--- src/rtl/multicycle_ctrl_hs_if.sv ---
// Control bundle between the multi-cycle controller and its datapath.
// master = controller side, slave = datapath side.
interface multicycle_ctrl_hs_if;
  logic [5:0] OpCode;
  logic [5:0] Funct;
  logic       mem_ready;
  logic       PCWrite;
  logic       PCWriteCond;
  logic       BranchNe;
  logic       IorD;
  logic       MemRead;
  logic       MemWrite;
  logic       IRWrite;
  logic       RegWrite;
  logic       ExtOp;
  logic       LuiOp;
  logic [1:0] MemtoReg;
  logic [1:0] RegDst;
  logic [1:0] ALUSrcA;
  logic [1:0] ALUSrcB;
  logic [3:0] ALUOp;
  logic [2:0] PCSource;
  logic       trap;
  logic [1:0] trap_cause;
  logic       instr_retired;
  logic [3:0] state_dbg;

  // Memory handshake: MemRead/MemWrite is held until the cycle mem_ready=1,
  // which completes the access; there is no separate ready-to-accept phase.
  modport master (
    input  OpCode, Funct, mem_ready,
    output PCWrite, PCWriteCond, BranchNe, IorD, MemRead, MemWrite, IRWrite,
           RegWrite, ExtOp, LuiOp, MemtoReg, RegDst, ALUSrcA, ALUSrcB,
           ALUOp, PCSource, trap, trap_cause, instr_retired, state_dbg
  );

  modport slave (
    output OpCode, Funct, mem_ready,
    input  PCWrite, PCWriteCond, BranchNe, IorD, MemRead, MemWrite, IRWrite,
           RegWrite, ExtOp, LuiOp, MemtoReg, RegDst, ALUSrcA, ALUSrcB,
           ALUOp, PCSource, trap, trap_cause, instr_retired, state_dbg
  );
endinterface

--- src/rtl/multicycle_ctrl_hs.sv ---
// Multi-cycle MIPS-subset control FSM with memory handshake, bus timeout
// and illegal-opcode trap.
module multicycle_ctrl_hs #(
  parameter int MEM_TIMEOUT = 15,
  parameter bit TRAP_HALT   = 1'b0,
  parameter bit ENABLE_BNE  = 1'b1
) (
  input logic                 clk,
  input logic                 reset,
  multicycle_ctrl_hs_if.master bus
);

  typedef enum logic [3:0] {
    S_IDLE     = 4'd0,
    S_FETCH    = 4'd1,
    S_DECODE   = 4'd2,
    S_EXEC     = 4'd3,
    S_WB_ALU   = 4'd4,
    S_MEM_ADDR = 4'd5,
    S_MEM_RD   = 4'd6,
    S_WB_MEM   = 4'd7,
    S_MEM_WR   = 4'd8,
    S_BRANCH   = 4'd9,
    S_JUMP     = 4'd10,
    S_TRAP     = 4'd11,
    S_HALT     = 4'd12
  } state_e;

  localparam int CW = (MEM_TIMEOUT > 1) ? $clog2(MEM_TIMEOUT + 1) : 1;
  localparam logic [CW-1:0] TO_LAST = CW'((MEM_TIMEOUT > 0) ? MEM_TIMEOUT - 1 : 0);

  state_e        state_q, state_d;
  logic [CW-1:0] cnt_q, cnt_d;
  logic [1:0]    cause_q, cause_d;

  logic       is_rtype, is_jr_funct, is_shift, is_imm_alu, is_lui;
  logic       is_lw, is_sw, is_beq, is_bne_raw, is_bne, is_j, is_jal;
  logic       timeout_hit;
  state_e     done_state;
  logic [2:0] alu_func;

  assign is_rtype    = (bus.OpCode == 6'h00);
  assign is_jr_funct = (bus.Funct == 6'h08) || (bus.Funct == 6'h09);
  assign is_shift    = is_rtype && ((bus.Funct == 6'h00) || (bus.Funct == 6'h02) ||
                                    (bus.Funct == 6'h03));
  assign is_lui      = (bus.OpCode == 6'h0F);
  assign is_imm_alu  = (bus.OpCode == 6'h08) || (bus.OpCode == 6'h09) ||
                       (bus.OpCode == 6'h0A) || (bus.OpCode == 6'h0B) ||
                       (bus.OpCode == 6'h0C) || is_lui;
  assign is_lw       = (bus.OpCode == 6'h23);
  assign is_sw       = (bus.OpCode == 6'h2B);
  assign is_beq      = (bus.OpCode == 6'h04);
  assign is_bne_raw  = (bus.OpCode == 6'h05);
  assign is_bne      = is_bne_raw && ENABLE_BNE;
  assign is_j        = (bus.OpCode == 6'h02);
  assign is_jal      = (bus.OpCode == 6'h03);

  // Timeout fires on the MEM_TIMEOUT-th consecutive not-ready cycle; a ready
  // in that same cycle still completes normally.
  assign timeout_hit = (MEM_TIMEOUT > 0) && !bus.mem_ready && (cnt_q == TO_LAST);

  always_comb begin
    done_state = S_FETCH;
    if (state_q == S_FETCH)       done_state = S_DECODE;
    else if (state_q == S_MEM_RD) done_state = S_WB_MEM;
  end

  always_comb begin
    alu_func = 3'b000;
    if (is_rtype)                       alu_func = 3'b010;
    else if (is_beq || is_bne_raw)      alu_func = 3'b001;
    else if (bus.OpCode == 6'h0C)       alu_func = 3'b100;
    else if ((bus.OpCode == 6'h0A) || (bus.OpCode == 6'h0B)) alu_func = 3'b101;
  end

  always_ff @(posedge clk) begin
    if (reset) begin
      state_q <= S_IDLE;
      cnt_q   <= '0;
      cause_q <= 2'b00;
    end else begin
      state_q <= state_d;
      cnt_q   <= cnt_d;
      cause_q <= cause_d;
    end
  end

  always_comb begin
    state_d = state_q;
    cnt_d   = '0;
    cause_d = cause_q;
    case (state_q)
      S_IDLE: state_d = S_FETCH;
      S_FETCH, S_MEM_RD, S_MEM_WR: begin
        if (bus.mem_ready) begin
          state_d = done_state;
        end else if (timeout_hit) begin
          state_d = S_TRAP;
          cause_d = 2'b10;
        end else begin
          cnt_d = cnt_q + 1'b1;
        end
      end
      S_DECODE: begin
        if (is_rtype)                state_d = is_jr_funct ? S_JUMP : S_EXEC;
        else if (is_imm_alu)         state_d = S_EXEC;
        else if (is_lw || is_sw)     state_d = S_MEM_ADDR;
        else if (is_beq || is_bne)   state_d = S_BRANCH;
        else if (is_j || is_jal)     state_d = S_JUMP;
        else begin
          state_d = S_TRAP;
          cause_d = 2'b01;
        end
      end
      S_EXEC:     state_d = S_WB_ALU;
      S_WB_ALU:   state_d = S_FETCH;
      S_MEM_ADDR: state_d = is_sw ? S_MEM_WR : S_MEM_RD;
      S_WB_MEM:   state_d = S_FETCH;
      S_BRANCH:   state_d = S_FETCH;
      S_JUMP:     state_d = S_FETCH;
      S_TRAP:     state_d = TRAP_HALT ? S_HALT : S_FETCH;
      S_HALT:     state_d = S_HALT;
      default:    state_d = S_IDLE;
    endcase
  end

  logic       pc_write, pc_write_cond, branch_ne, iord, mem_read, mem_write;
  logic       ir_write, reg_write, ext_op, lui_op, trap_o, retired;
  logic [1:0] memto_reg, reg_dst, alu_src_a, alu_src_b;
  logic [3:0] alu_op;
  logic [2:0] pc_source;

  always_comb begin
    pc_write      = 1'b0;
    pc_write_cond = 1'b0;
    branch_ne     = 1'b0;
    iord          = 1'b0;
    mem_read      = 1'b0;
    mem_write     = 1'b0;
    ir_write      = 1'b0;
    reg_write     = 1'b0;
    ext_op        = 1'b0;
    lui_op        = 1'b0;
    trap_o        = 1'b0;
    retired       = 1'b0;
    memto_reg     = 2'b00;
    reg_dst       = 2'b00;
    alu_src_a     = 2'b00;
    alu_src_b     = 2'b00;
    alu_op        = 4'b0000;
    pc_source     = 3'b000;
    case (state_q)
      S_FETCH: begin
        mem_read = 1'b1;
        if (bus.mem_ready) begin
          ir_write  = 1'b1;
          pc_write  = 1'b1;
          alu_src_b = 2'b01;
        end
      end
      S_DECODE: alu_src_b = 2'b11;
      S_EXEC: begin
        alu_src_a = is_shift ? 2'b10 : 2'b01;
        ext_op    = !is_shift;
        alu_src_b = is_rtype ? 2'b00 : 2'b10;
        lui_op    = is_lui;
        alu_op    = {bus.OpCode[0], alu_func};
      end
      S_WB_ALU: begin
        reg_write = 1'b1;
        memto_reg = 2'b01;
        reg_dst   = is_rtype ? 2'b01 : 2'b00;
        retired   = 1'b1;
      end
      S_MEM_ADDR: begin
        alu_src_a = 2'b01;
        alu_src_b = 2'b10;
        ext_op    = 1'b1;
      end
      S_MEM_RD: begin
        mem_read = 1'b1;
        iord     = 1'b1;
      end
      S_WB_MEM: begin
        reg_write = 1'b1;
        retired   = 1'b1;
      end
      S_MEM_WR: begin
        mem_write = 1'b1;
        iord      = 1'b1;
        retired   = bus.mem_ready;
      end
      S_BRANCH: begin
        alu_src_a     = 2'b01;
        pc_write_cond = 1'b1;
        pc_source     = 3'b001;
        branch_ne     = is_bne_raw;
        alu_op        = {bus.OpCode[0], alu_func};
        retired       = 1'b1;
      end
      S_JUMP: begin
        pc_write  = 1'b1;
        retired   = 1'b1;
        pc_source = is_rtype ? 3'b011 : 3'b010;
        if (is_jal) begin
          reg_write = 1'b1;
          reg_dst   = 2'b10;
          memto_reg = 2'b10;
        end else if (is_rtype && (bus.Funct == 6'h09)) begin
          reg_write = 1'b1;
          reg_dst   = 2'b01;
          memto_reg = 2'b10;
        end
      end
      S_TRAP: begin
        trap_o    = 1'b1;
        pc_write  = 1'b1;
        pc_source = 3'b100;
      end
      default: ;
    endcase
  end

  assign bus.PCWrite       = pc_write;
  assign bus.PCWriteCond   = pc_write_cond;
  assign bus.BranchNe      = branch_ne;
  assign bus.IorD          = iord;
  assign bus.MemRead       = mem_read;
  assign bus.MemWrite      = mem_write;
  assign bus.IRWrite       = ir_write;
  assign bus.RegWrite      = reg_write;
  assign bus.ExtOp         = ext_op;
  assign bus.LuiOp         = lui_op;
  assign bus.MemtoReg      = memto_reg;
  assign bus.RegDst        = reg_dst;
  assign bus.ALUSrcA       = alu_src_a;
  assign bus.ALUSrcB       = alu_src_b;
  assign bus.ALUOp         = alu_op;
  assign bus.PCSource      = pc_source;
  assign bus.trap          = trap_o;
  assign bus.trap_cause    = cause_q;
  assign bus.instr_retired = retired;
  assign bus.state_dbg     = state_q;

endmodule

--- src/flat_wrapper.sv ---
// flat-port wrapper written by rule: the top's interface ports become plain ports
module multicycle_ctrl_hs_flat 
#(
  parameter int MEM_TIMEOUT = 15,
  parameter bit TRAP_HALT   = 1'b0,
  parameter bit ENABLE_BNE  = 1'b1
)
  (clk, reset, bus_OpCode, bus_Funct, bus_mem_ready, bus_PCWrite, bus_PCWriteCond, bus_BranchNe, bus_IorD, bus_MemRead, bus_MemWrite, bus_IRWrite, bus_RegWrite, bus_ExtOp, bus_LuiOp, bus_MemtoReg, bus_RegDst, bus_ALUSrcA, bus_ALUSrcB, bus_ALUOp, bus_PCSource, bus_trap, bus_trap_cause, bus_instr_retired, bus_state_dbg);
  multicycle_ctrl_hs_if bus_i ();
  input logic clk;
  input logic reset;
  input wire logic [$bits(bus_i.OpCode)-1:0] bus_OpCode;
  input wire logic [$bits(bus_i.Funct)-1:0] bus_Funct;
  input wire logic [$bits(bus_i.mem_ready)-1:0] bus_mem_ready;
  output wire logic [$bits(bus_i.PCWrite)-1:0] bus_PCWrite;
  output wire logic [$bits(bus_i.PCWriteCond)-1:0] bus_PCWriteCond;
  output wire logic [$bits(bus_i.BranchNe)-1:0] bus_BranchNe;
  output wire logic [$bits(bus_i.IorD)-1:0] bus_IorD;
  output wire logic [$bits(bus_i.MemRead)-1:0] bus_MemRead;
  output wire logic [$bits(bus_i.MemWrite)-1:0] bus_MemWrite;
  output wire logic [$bits(bus_i.IRWrite)-1:0] bus_IRWrite;
  output wire logic [$bits(bus_i.RegWrite)-1:0] bus_RegWrite;
  output wire logic [$bits(bus_i.ExtOp)-1:0] bus_ExtOp;
  output wire logic [$bits(bus_i.LuiOp)-1:0] bus_LuiOp;
  output wire logic [$bits(bus_i.MemtoReg)-1:0] bus_MemtoReg;
  output wire logic [$bits(bus_i.RegDst)-1:0] bus_RegDst;
  output wire logic [$bits(bus_i.ALUSrcA)-1:0] bus_ALUSrcA;
  output wire logic [$bits(bus_i.ALUSrcB)-1:0] bus_ALUSrcB;
  output wire logic [$bits(bus_i.ALUOp)-1:0] bus_ALUOp;
  output wire logic [$bits(bus_i.PCSource)-1:0] bus_PCSource;
  output wire logic [$bits(bus_i.trap)-1:0] bus_trap;
  output wire logic [$bits(bus_i.trap_cause)-1:0] bus_trap_cause;
  output wire logic [$bits(bus_i.instr_retired)-1:0] bus_instr_retired;
  output wire logic [$bits(bus_i.state_dbg)-1:0] bus_state_dbg;
  assign bus_i.OpCode = bus_OpCode;
  assign bus_i.Funct = bus_Funct;
  assign bus_i.mem_ready = bus_mem_ready;
  assign bus_PCWrite = bus_i.PCWrite;
  assign bus_PCWriteCond = bus_i.PCWriteCond;
  assign bus_BranchNe = bus_i.BranchNe;
  assign bus_IorD = bus_i.IorD;
  assign bus_MemRead = bus_i.MemRead;
  assign bus_MemWrite = bus_i.MemWrite;
  assign bus_IRWrite = bus_i.IRWrite;
  assign bus_RegWrite = bus_i.RegWrite;
  assign bus_ExtOp = bus_i.ExtOp;
  assign bus_LuiOp = bus_i.LuiOp;
  assign bus_MemtoReg = bus_i.MemtoReg;
  assign bus_RegDst = bus_i.RegDst;
  assign bus_ALUSrcA = bus_i.ALUSrcA;
  assign bus_ALUSrcB = bus_i.ALUSrcB;
  assign bus_ALUOp = bus_i.ALUOp;
  assign bus_PCSource = bus_i.PCSource;
  assign bus_trap = bus_i.trap;
  assign bus_trap_cause = bus_i.trap_cause;
  assign bus_instr_retired = bus_i.instr_retired;
  assign bus_state_dbg = bus_i.state_dbg;
  multicycle_ctrl_hs #(.MEM_TIMEOUT(MEM_TIMEOUT), .TRAP_HALT(TRAP_HALT), .ENABLE_BNE(ENABLE_BNE)) u_core (.clk(clk), .reset(reset), .bus(bus_i));
endmodule
--- config.mk ---
export PLATFORM = asap7
export DESIGN_NAME = multicycle_ctrl_hs_flat
export DESIGN_NICKNAME = d
export VERILOG_FILES = /design/src/rtl/multicycle_ctrl_hs_if.sv /design/src/rtl/multicycle_ctrl_hs.sv /design/src/flat_wrapper.sv
export SDC_FILE = /design/constraint.sdc
export NUM_CORES = 1
export LEC_CHECK = 0
export ABC_AREA = 1
export BUFFER_PORTS_ARGS = -buffer_cell BUFx2_ASAP7_75t_R
export CORE_MARGIN = 1
export CORE_UTILIZATION = 53
export CORNER = WC
export DETAILED_ROUTE_END_ITERATION = 16
export PLACE_DENSITY = 0.94
export SLEW_MARGIN = 20
export SYNTH_ARGS = -nofsm -noshare
export SYNTH_HDL_FRONTEND = slang
export SYNTH_SLANG_ARGS = --single-unit
--- constraint.sdc ---
# times in ps, capacitances in fF
create_clock -name clk -period 480 [get_ports clk]
set_clock_uncertainty 20 [all_clocks]
set_input_delay 96 -clock clk [delete_from_list [all_inputs] [get_ports clk]]
set_output_delay 96 -clock clk [all_outputs]
set_load 2 [all_outputs]
==> impl_metrics.py, run 1 <==
metrics = {
    "timing": {
        "worst_pin_slew_ps": 91.4,
        "setup_viol": 17,
        "finalCritPeriodShare_pct": 106,
        "max_freq_ghz": 1.96,
        "finalCriticalPeriod_ps": 511,
        "tns_ps": -336,
        "setup_ws_ps": -31.1,
        "fin_hold_ws_ps": 44.0,
        "maxSlewHeadroom_pct": 71.4,
        "rsz0062_at_grt": "yes",
        "finalHoldViolCount": 0,
        "drv_slew": 0,
    },
    "routing": {
        "ant_nets": 0,
        "drc": 0,
        "drt-total-wl_um": 563,
        "vias": 1897,
        "firstDrtPassIters": 2,
        "drtIter0Drc": 22,
        "wl_per_cell_um": 1.80,
        "viasPerCell": 6.08,
    },
    "power_and_ir_drop": {
        "swShare_pct": 48.6,
        "p_int_mw": 0.130,
        "power_per_cell_area_nw_per_um2": 8520,
        "seqPwrFrac_pct": 13.1,
        "totalPowerFinal_mw": 0.254,
        "net-switching-power_mw": 0.123,
        "combPwrFrac_pct": 81.0,
        "ir_worst_vdd_uv": 2460,
        "p_leak_nw": 474,
        "clock_power_share_pct": 5.9,
    },
    "min_path": {
        "hp-class": "input pin to register",
    },
    "placed_design": {
        "io_buffer_count": 47,
        "post_dp_cell_area_sq_um": 25.2,
        "dp_cells": 280,
        "dp_hpwl_um": 362,
        "gp_congestion": 0.482,
    },
    "yosys": {
        "synth_top_area_share_pct": 15.3,
        "netlist_area_sq_um": 20.1,
        "yosys_warnings": 1,
        "synthCells": 181,
        "synth.net_count": 196,
        "synth.distinct_cells": 36,
        "synth.avg_cell_area_sq_um": 0.111,
        "ys_seq_area_share_pct": 14.5,
        "synth_top_cell_by_area": "NOR2x1",
        "ys_ff_latch": 10,
        "synth_area_leaders": "NOR2x1, DFFHQNx1, NAND2x1",
        "synthArstFlopShare_pct": 0,
        "ys_dominant_reg_cell": "DFFHQNx1",
    },
    "worst_setup_path": {
        "worst_ep_required_time_ps": 364,
        "cp-end-kind": "primary output",
        "criticalPathCategory": "register to primary output",
        "crit_fanout": 5,
        "critPathLaunchType": "register",
        "crit_arrival_ps": 395,
    },
    "finish": {
        "design_area_sq_um": 29.8,
        "syn_to_final_growth_pct": 48.3,
        "nNetsFinal": 284,
        "drive_gt1_share_pct": 56.0,
        "antenna_cells": 0,
        "instances_no_fill": 312,
    },
    "grt": {
        "grt_pass1_wl_um": 803,
        "grt_pass1_vias": 1807,
        "grt_max_degree": 8,
        "grt_use_total_pct": 9.52,
        "gr-total-overflow": 0,
    },
    "die": {
        "die_h_um": 8.15,
        "std_cell_rows": 22,
        "die_w_um": 8.15,
        "initial_core_util_pct": 55.4,
        "core-area_sq_um": 36.2,
        "ios": 48,
        "dieArea_sq_um": 66.5,
    },
    "status": {
        "outcome": "complete, but fails checks",
        "violations": "setup timing",
    },
    "clocking": {
        "cts_buffers": 3,
        "clkLatencyLatePin_ps": 59,
        "clock_path_buffers": 2,
        "cts_num_sinks": 10,
        "htree_num_levels": 1,
        "clkSlewWorstSetupHoldPaths_ps": 33,
        "cts_tree": "done",
        "cts_root_buf": "BUFx2",
    },
    "job": {
        "maxCapViolCount": 0,
    },
}
## flip-flops by register name, indices dropped and copies added, names as in the netlist
signal                 flops
u_core.bus.trap_cause      2
u_core.cnt_q               4
u_core.bus.state_dbg       4
## path summary, 6_finish.rpt
check             slack [ps]                                    end                                   from  cells after the start
hold reg to reg           61  u_core.bus.trap_cause[0]$_SDFFE_PP0P_  u_core.bus.trap_cause[0]$_SDFFE_PP0P_                      1
hold / removal            44   u_core.bus.state_dbg[2]$_SDFFE_PP0P_                                  reset                      2
setup reg to reg         0.4   u_core.bus.state_dbg[3]$_SDFFE_PP0P_   u_core.bus.state_dbg[2]$_SDFFE_PP0P_                     10
setup / recovery         -31                         bus_ALUSrcA[0]   u_core.bus.state_dbg[2]$_SDFFE_PP0P_                      6
## cell type report
cell class | instances | area (sq um)
multi-input cells | 136 | 15.7
inverters | 29 | 1.69
well taps | 44 | 1.28
repair buffers | 89 | 7.83
fillers | 150 | 6.47
clock buffers | 4 | 0.335
flip-flops and latches | 10 | 2.93
## repair_timing
action                     CTS  global route
hold buffers                 0             0
setup endpoints to repair   19            22
hold endpoints to repair     0             0
resized for setup           28            23
pin swaps                   10             7
setup buffers               17            11
## synth_stat cells (3+ instances only)
| library cell | number |
|---|---|
| AND2x2 | 6 |
| AO21x1 | 9 |
| AOI21x1 | 10 |
| DFFHQNx1 | 10 |
| INVx1 | 22 |
| NAND2x1 | 26 |
| NAND2x2 | 8 |
| NAND3x1 | 4 |
| NOR2x1 | 35 |
| NOR2x2 | 6 |
| OA21x2 | 5 |
| OAI21x1 | 8 |
| OR3x1 | 3 |
## critical path, stage by stage (launching register included)
cell and delay, ps:
DFFHQNx2 130, NAND2x2 50, NOR2x2 41, OAI21x1 25
NAND2x2 21, AO21x1 37, BUFx3 31
## metal layers
layer / vias to the layer above / wire [um] / global-route usage [%]
M1: 738 / - / -
M2: 968 / 176 / 18.6
M3: 143 / 289 / 20.8
M4: 48 / 54 / 3.03
M5: 0 / 42 / 3.64
M6: 0 / 0 / 0
M7: - / 0 / 0
## logic make-up (layout without fill, tap and decap cells)
| logic type | count (synthesis) | count (layout) | synth area share [%] |
|---|---|---|---|
| simple gates | 100 | 100 | 53.2 |
| buf+inv | 35 | 122 | 12.2 |
| compound gates | 34 | 34 | 18.5 |
| flops | 10 | 10 | 14.5 |
| xor+xnor | 2 | 2 | 1.60 |
## power groups by stage
stage / sequential, mW / clock [mW] / combinational [mW]
finish: 0.0333 / 0.0148 / 0.205
global route: 0.0335 / 0.0157 / 0.213
CTS: 0.0330 / 0.0147 / 0.178
detailed placement: 0.0348 / 0 / 0.154
global placement: 0.0346 / 0 / 0.153
floorplan: 0.0331 / 0 / 0.126
## per-stage QoR
stage / utilization (%) / setup WS [ps]
5_1_grt: 82.1 / -40.8
6_report: 82.1 / -31.1
3_5_place_dp: 69.6 / 3.33
2_1_floorplan: - / 22.3
4_1_cts: 77.3 / -19.3
3_3_place_gp: 69.6 / 4.57
## layout by cell type, fill, tap and decap left out, types with 5 or more instances in the layout
master / instances
AOI21x1: 10
BUFx2: 60
DFFHQNx1: 9
OAI21x1: 8
AO21x1: 9
NOR2x2: 12
AND2x2: 5
OA21x2: 5
BUFx6f: 15
NOR2x1: 29
NAND2x2: 15
BUFx3: 17
NAND2x1: 19
INVx1: 20
(Power assumes the default switching activity.)
==> inputs of run 2 (changes only) <==
--- a/config.mk
+++ b/config.mk
@@ -6,12 +6,13 @@
 export NUM_CORES = 1
 export LEC_CHECK = 0
 export ABC_AREA = 1
-export BUFFER_PORTS_ARGS = -buffer_cell BUFx2_ASAP7_75t_R
+export BUFFER_PORTS_ARGS = -buffer_cell BUFx3_ASAP7_75t_R
 export CORE_MARGIN = 1
 export CORE_UTILIZATION = 53
 export CORNER = WC
 export DETAILED_ROUTE_END_ITERATION = 16
 export PLACE_DENSITY = 0.94
+export SETUP_SLACK_MARGIN = 5.0
 export SLEW_MARGIN = 20
 export SYNTH_ARGS = -nofsm -noshare
 export SYNTH_HDL_FRONTEND = slang
==> run 2 against run 1 <==
Critical path depth up 1. Largest power group unchanged. Fmax barely moved. Cell count rose by 0.96%. First-iteration DRC count grew 120%. The flow still finishes with violations (setup timing). Largest cell class unchanged. Power increased by 7.2%.
==> impl_metrics.py, run 2 (same netlist as run 1, synthesis figures left out) <==
metrics = {
    "power_and_ir_drop": {
        "seqPwrFrac_pct": 12.2,
        "p_leak_nw": 510,
        "ir_worst_vdd_uv": 2740,
        "swShare_pct": 47.8,
        "net-switching-power_mw": 0.130,
        "power_per_cell_area_nw_per_um2": 8870,
        "p_int_mw": 0.142,
        "combPwrFrac_pct": 81.9,
        "clock_power_share_pct": 5.9,
    },
    "timing": {
        "finalHoldViolCount": 0,
        "setup_viol": 20,
        "finalCriticalPeriod_ps": 511,
        "setup_ws_ps": -30.8,
        "tns_ps": -359,
        "worst_pin_slew_ps": 98.8,
        "rsz0062_at_grt": "yes",
        "drv_slew": 0,
        "finalCritPeriodShare_pct": 106,
        "max_freq_ghz": 1.96,
        "maxSlewHeadroom_pct": 69.1,
        "fin_hold_ws_ps": 35.7,
    },
    "routing": {
        "drtIter0Drc": 48,
        "wl_m4_um": 63,
        "drt-total-wl_um": 630,
        "ant_nets": 0,
        "firstDrtPassIters": 2,
        "vias": 2000,
        "wl_per_cell_um": 2.00,
        "viasPerCell": 6.35,
        "drc": 0,
        "m2_length_um": 186,
        "wl_m3_um": 342,
    },
    "die": {
        "die_w_um": 8.15,
        "initial_core_util_pct": 55.4,
        "dieArea_sq_um": 66.5,
        "ios": 48,
        "core-area_sq_um": 36.2,
        "die_h_um": 8.15,
        "std_cell_rows": 22,
    },
    "grt": {
        "grt_use_total_pct": 10.8,
        "grt_pass1_wl_um": 889,
        "grt_pass1_vias": 1806,
        "grt_max_degree": 8,
        "gr-total-overflow": 0,
    },
    "clocking": {
        "cts_tree": "done",
        "cts_buffers": 3,
        "cts_root_buf": "BUFx2",
        "clock_path_buffers": 2,
        "postCtsHoldBufs": 0,
        "clkLatencyLatePin_ps": 62,
        "clkSlewWorstSetupHoldPaths_ps": 37,
        "cts_num_sinks": 10,
        "htree_num_levels": 1,
    },
    "worst_setup_path": {
        "critPathMaxStageDelay_ps": 93,
        "cp-end-kind": "primary output",
        "worst_ep_required_time_ps": 364,
        "rrSetupSlack_ps": -2,
        "r2r-end": "u_core.bus.state_dbg[3]$_SDFFE_PP0P_",
        "crit_top_cell": "BUFx6f",
        "r2r_start": "u_core.bus.state_dbg[2]$_SDFFE_PP0P_",
        "crit_fanout": 5,
        "critPathLaunchType": "register",
        "criticalPathCategory": "register to primary output",
        "crit_slowest_cell": "DFFHQNx1",
        "crit_arrival_ps": 395,
        "path_cells": "BUFx6f, INVx8, NAND2x2, NOR2x2, BUFx6f, AO221x1, BUFx3",
        "r2r_cells": 10,
    },
    "finish": {
        "regArea_sq_um": 2.93,
        "layout_common_cells": "BUFx3, BUFx2, NOR2x1",
        "multi_input_area_sq_um": 15.7,
        "fillers": 126,
        "design_area_sq_um": 30.6,
        "final_util_pct": 84.6,
        "antenna_cells": 0,
        "final_common_cell": "BUFx3",
        "syn_to_final_growth_pct": 52.6,
        "nNetsFinal": 287,
        "drive_gt1_share_pct": 56.8,
    },
    "min_path": {
        "hp-class": "input pin to register",
        "hold_depth": 2,
        "min_to": "u_core.bus.trap_cause[1]$_SDFFE_PP0P_",
        "min-delay-start": "reset",
    },
    "placed_design": {
        "dp_hpwl_um": 364,
        "post_dp_cell_area_sq_um": 25.7,
        "gp_congestion": 0.479,
        "io_buffer_count": 47,
    },
    "status": {
        "violations": "setup timing",
        "outcome": "complete, but fails checks",
    },
    "job": {
        "maxCapViolCount": 0,
    },
}
==> run 2: cell count changes in the layout (fill, tap and decap cells not counted) <==
| cell | delta |
|---|---|
| BUFx2 | -31 |
| BUFx3 | +32 |
| BUFx4f | +1 |
| BUFx6f | +1 |
| INVx1 | -1 |
| INVx2 | -1 |
| INVx4 | +2 |
| NAND2x1 | +1 |
| NAND2x2 | -1 |
| NOR2x1 | -1 |
| NOR2x2 | +1 |
==> run 2: per-layer routing <==
metal	part of all wire, %	global-route usage (%)
M7	0	0
M2	30	19.9
M6	0	0
M4	10	2.04
M5	5.9	3.44
M3	54	26.2
==> run 2: critical path, delay by kind of cell (launching register included) <==
kind                   cells  cell delay (ps)
DFF                        1               93
and+or+nand+nor            2               66
AOI/OAI and AO/OA          1               46
buffers and inverters      4              124
==> run 2: timing repair <==
item,4_1_cts,5_1_grt
setup endpoints to repair,23,33
setup buffers,22,12
pin swaps,15,17
gates resized for setup,25,21
==> run 2: worst max path at each step <==
stage                                         start                 to  slack (ps)  depth (start not counted)
3_5_place_dp                          bus_OpCode[5]       bus_RegWrite           2                          9
5_1_grt        u_core.bus.state_dbg[1]$_SDFFE_PP0P_  bus_instr_retired         -40                          8
2_1_floorplan                         bus_OpCode[5]     bus_ALUSrcA[0]          22                          8
6_report       u_core.bus.state_dbg[1]$_SDFFE_PP0P_     bus_ALUSrcB[1]         -31                          7
3_3_place_gp                          bus_OpCode[5]       bus_RegWrite           8                          9
4_1_cts        u_core.bus.state_dbg[1]$_SDFFE_PP0P_       bus_RegWrite         -22                          8
==> run 2: power groups by stage <==
| stage | Clock, mW | Sequential, mW | Combinational, mW |
|---|---|---|---|
| final | 0.0161 | 0.0332 | 0.223 |
| after global routing | 0.0165 | 0.0333 | 0.229 |
| after CTS | 0.0155 | 0.0327 | 0.192 |
| after detailed placement | 0 | 0.0343 | 0.158 |
| after global placement | 0 | 0.0341 | 0.157 |
| after floorplan | 0 | 0.0331 | 0.126 |
==> run 2: layout make-up <==
class	count	share of cell area (%)
flip-flops and latches	10	9.56
repair buffers	92	28.2
well taps	44	4.19
multi-input cells	136	51.2
clock buffers	4	1.09
inverters	29	5.76
==> run 2: per-stage QoR <==
step	instances	setup slack (ps)	total power, mW
detailed placement	278	1.94	0.192
finish	315	-30.8	0.272
floorplan	181	22.3	0.159
global placement	278	7.71	0.191
global route	315	-39.9	0.279
CTS	304	-22.0	0.240
==> inputs of run 3 (changes only) <==
--- a/config.mk
+++ b/config.mk
@@ -12,6 +12,7 @@
 export CORNER = WC
 export DETAILED_ROUTE_END_ITERATION = 16
 export PLACE_DENSITY = 0.94
+export RECOVER_POWER = 25
 export SETUP_SLACK_MARGIN = 5.0
 export SLEW_MARGIN = 20
 export SYNTH_ARGS = -nofsm -noshare
==> run 3 against run 2 <==
The flow still finishes with violations (setup timing). Global-route usage did not move. Setup slack about the same. Via count is 0.10% lower. Final area is essentially flat. Wire length is the same. Flip-flop and latch count stayed put. Largest power group unchanged. Highest routed layer unchanged.
==> impl_metrics.py, run 3 (same netlist as run 1, synthesis figures left out) <==
metrics = {
    "finish": {
        "syn_to_final_growth_pct": 52.5,
        "fillers": 128,
        "final_util_pct": 84.5,
        "drive_gt1_share_pct": 56.8,
        "nNetsFinal": 287,
        "layout_common_cells": "BUFx3, BUFx2, NOR2x1",
        "antenna_cells": 0,
        "final_common_cell": "BUFx3",
    },
    "worst_setup_path": {
        "critPathMaxStageDelay_ps": 93,
        "crit_top_cell": "BUFx6f",
        "r2r_cells": 10,
        "crit_slowest_cell": "DFFHQNx1",
        "cp.depth": 7,
        "path_cells": "BUFx6f, INVx8, NAND2x2, NOR2x2, BUFx6f, AO221x1, BUFx3",
        "crit_arrival_ps": 395,
        "worst_ep_required_time_ps": 364,
        "timing.critical_path.buf_inv": 4,
        "critPathLaunchType": "register",
        "crit_fanout": 5,
        "criticalPathCategory": "register to primary output",
        "cp-end-kind": "primary output",
        "timing.critical_path.max_delay_family": "buffers and inverters",
    },
    "routing": {
        "m2_length_um": 186,
        "drtIter0Drc": 48,
        "vias": 1998,
        "drt-total-wl_um": 630,
        "firstDrtPassIters": 2,
        "wl_m4_um": 62,
        "viasPerCell": 6.34,
        "drc": 0,
        "wl_m3_um": 342,
        "ant_nets": 0,
        "wl_per_cell_um": 2.00,
    },
    "grt": {
        "gr-total-overflow": 0,
        "grt_use_total_pct": 10.8,
        "grt_pass1_wl_um": 889,
        "grt_pass1_vias": 1806,
        "grt_max_degree": 8,
    },
    "timing": {
        "tns_ps": -358,
        "drv_slew": 0,
        "maxSlewHeadroom_pct": 69.1,
        "setup_viol": 20,
        "finalCritPeriodShare_pct": 106,
        "max_freq_ghz": 1.96,
        "finalHoldViolCount": 0,
        "rsz0062_at_grt": "yes",
        "finalCriticalPeriod_ps": 511,
        "worst_pin_slew_ps": 98.8,
        "setup_ws_ps": -30.8,
        "fin_hold_ws_ps": 35.7,
    },
    "power_and_ir_drop": {
        "seqPwrFrac_pct": 12.2,
        "totalPowerFinal_mw": 0.271,
        "clock_power_share_pct": 5.9,
        "net-switching-power_mw": 0.130,
        "p_int_mw": 0.141,
        "ir_worst_vdd_uv": 2730,
        "swShare_pct": 47.8,
        "power_per_cell_area_nw_per_um2": 8870,
        "p_leak_nw": 508,
        "combPwrFrac_pct": 81.9,
    },
    "clocking": {
        "cts_root_buf": "BUFx2",
        "htree_num_levels": 1,
        "clock_path_buffers": 2,
        "cts_buffers": 3,
        "clkLatencyLatePin_ps": 62,
        "clkSlewWorstSetupHoldPaths_ps": 37,
        "cts_tree": "done",
        "cts_num_sinks": 10,
    },
    "die": {
        "initial_core_util_pct": 55.4,
        "core-area_sq_um": 36.2,
        "std_cell_rows": 22,
        "ios": 48,
        "die_h_um": 8.15,
        "dieArea_sq_um": 66.5,
        "die_w_um": 8.15,
    },
    "job": {
        "maxCapViolCount": 0,
    },
    "min_path": {
        "hold_depth": 2,
        "hp-class": "input pin to register",
    },
    "placed_design": {
        "dp_hpwl_um": 364,
        "io_buffer_count": 47,
        "gp_congestion": 0.479,
    },
    "status": {
        "violations": "setup timing",
        "outcome": "complete, but fails checks",
    },
}
run 3: layout make-up:
cell class              count  area [sq um]  share of cell area, %
multi-input cells         136          15.7                   51.3
repair buffers             92          8.60                   28.1
flip-flops and latches     10          2.93                   9.57
inverters                  29          1.76                   5.76
well taps                  44          1.28                   4.19
clock buffers               4         0.335                   1.10
run 3: routing by layer:
metal,vias to the layer above,track usage (%),part of all wire (%)
M7,-,0,0
M6,0,0,0
M5,0,3.44,5.9
M4,46,2.04,9.8
M3,176,26.2,54
M2,1032,19.9,30
M1,744,-,-
run 3: timing repair:
item | CTS | global route
setup buffers | 22 | 12
gates resized for setup | 25 | 21
setup endpoints to repair | 23 | 33
pin swaps | 15 | 17
hold buffers | 0 | 0
run 3: worst paths after layout:
path                                                 to                             startpoint  slack (ps)
setup / recovery                         bus_ALUSrcB[1]   u_core.bus.state_dbg[1]$_SDFFE_PP0P_         -31
hold / removal    u_core.bus.trap_cause[1]$_SDFFE_PP0P_                                  reset          36
setup reg to reg   u_core.bus.state_dbg[3]$_SDFFE_PP0P_   u_core.bus.state_dbg[2]$_SDFFE_PP0P_          -2
hold reg to reg   u_core.bus.trap_cause[0]$_SDFFE_PP0P_  u_core.bus.trap_cause[0]$_SDFFE_PP0P_          59
run 3: power by group through the flow:
| stage | Combinational, mW | Clock (mW) | Sequential [mW] |
|---|---|---|---|
| after global routing | 0.229 | 0.0165 | 0.0333 |
| after CTS | 0.192 | 0.0155 | 0.0327 |
| after detailed placement | 0.158 | 0 | 0.0343 |
| after global placement | 0.157 | 0 | 0.0341 |
| after floorplan | 0.126 | 0 | 0.0331 |
| final | 0.222 | 0.0161 | 0.0331 |
run 3: stage by stage:
step	setup WS (ps)	cells	area (sq um)
2_1_floorplan	22.3	181	20.1
3_3_place_gp	7.71	278	25.7
3_5_place_dp	1.94	278	25.7
4_1_cts	-22.0	304	29.0
5_1_grt	-39.9	315	30.6
6_report	-30.8	315	30.6
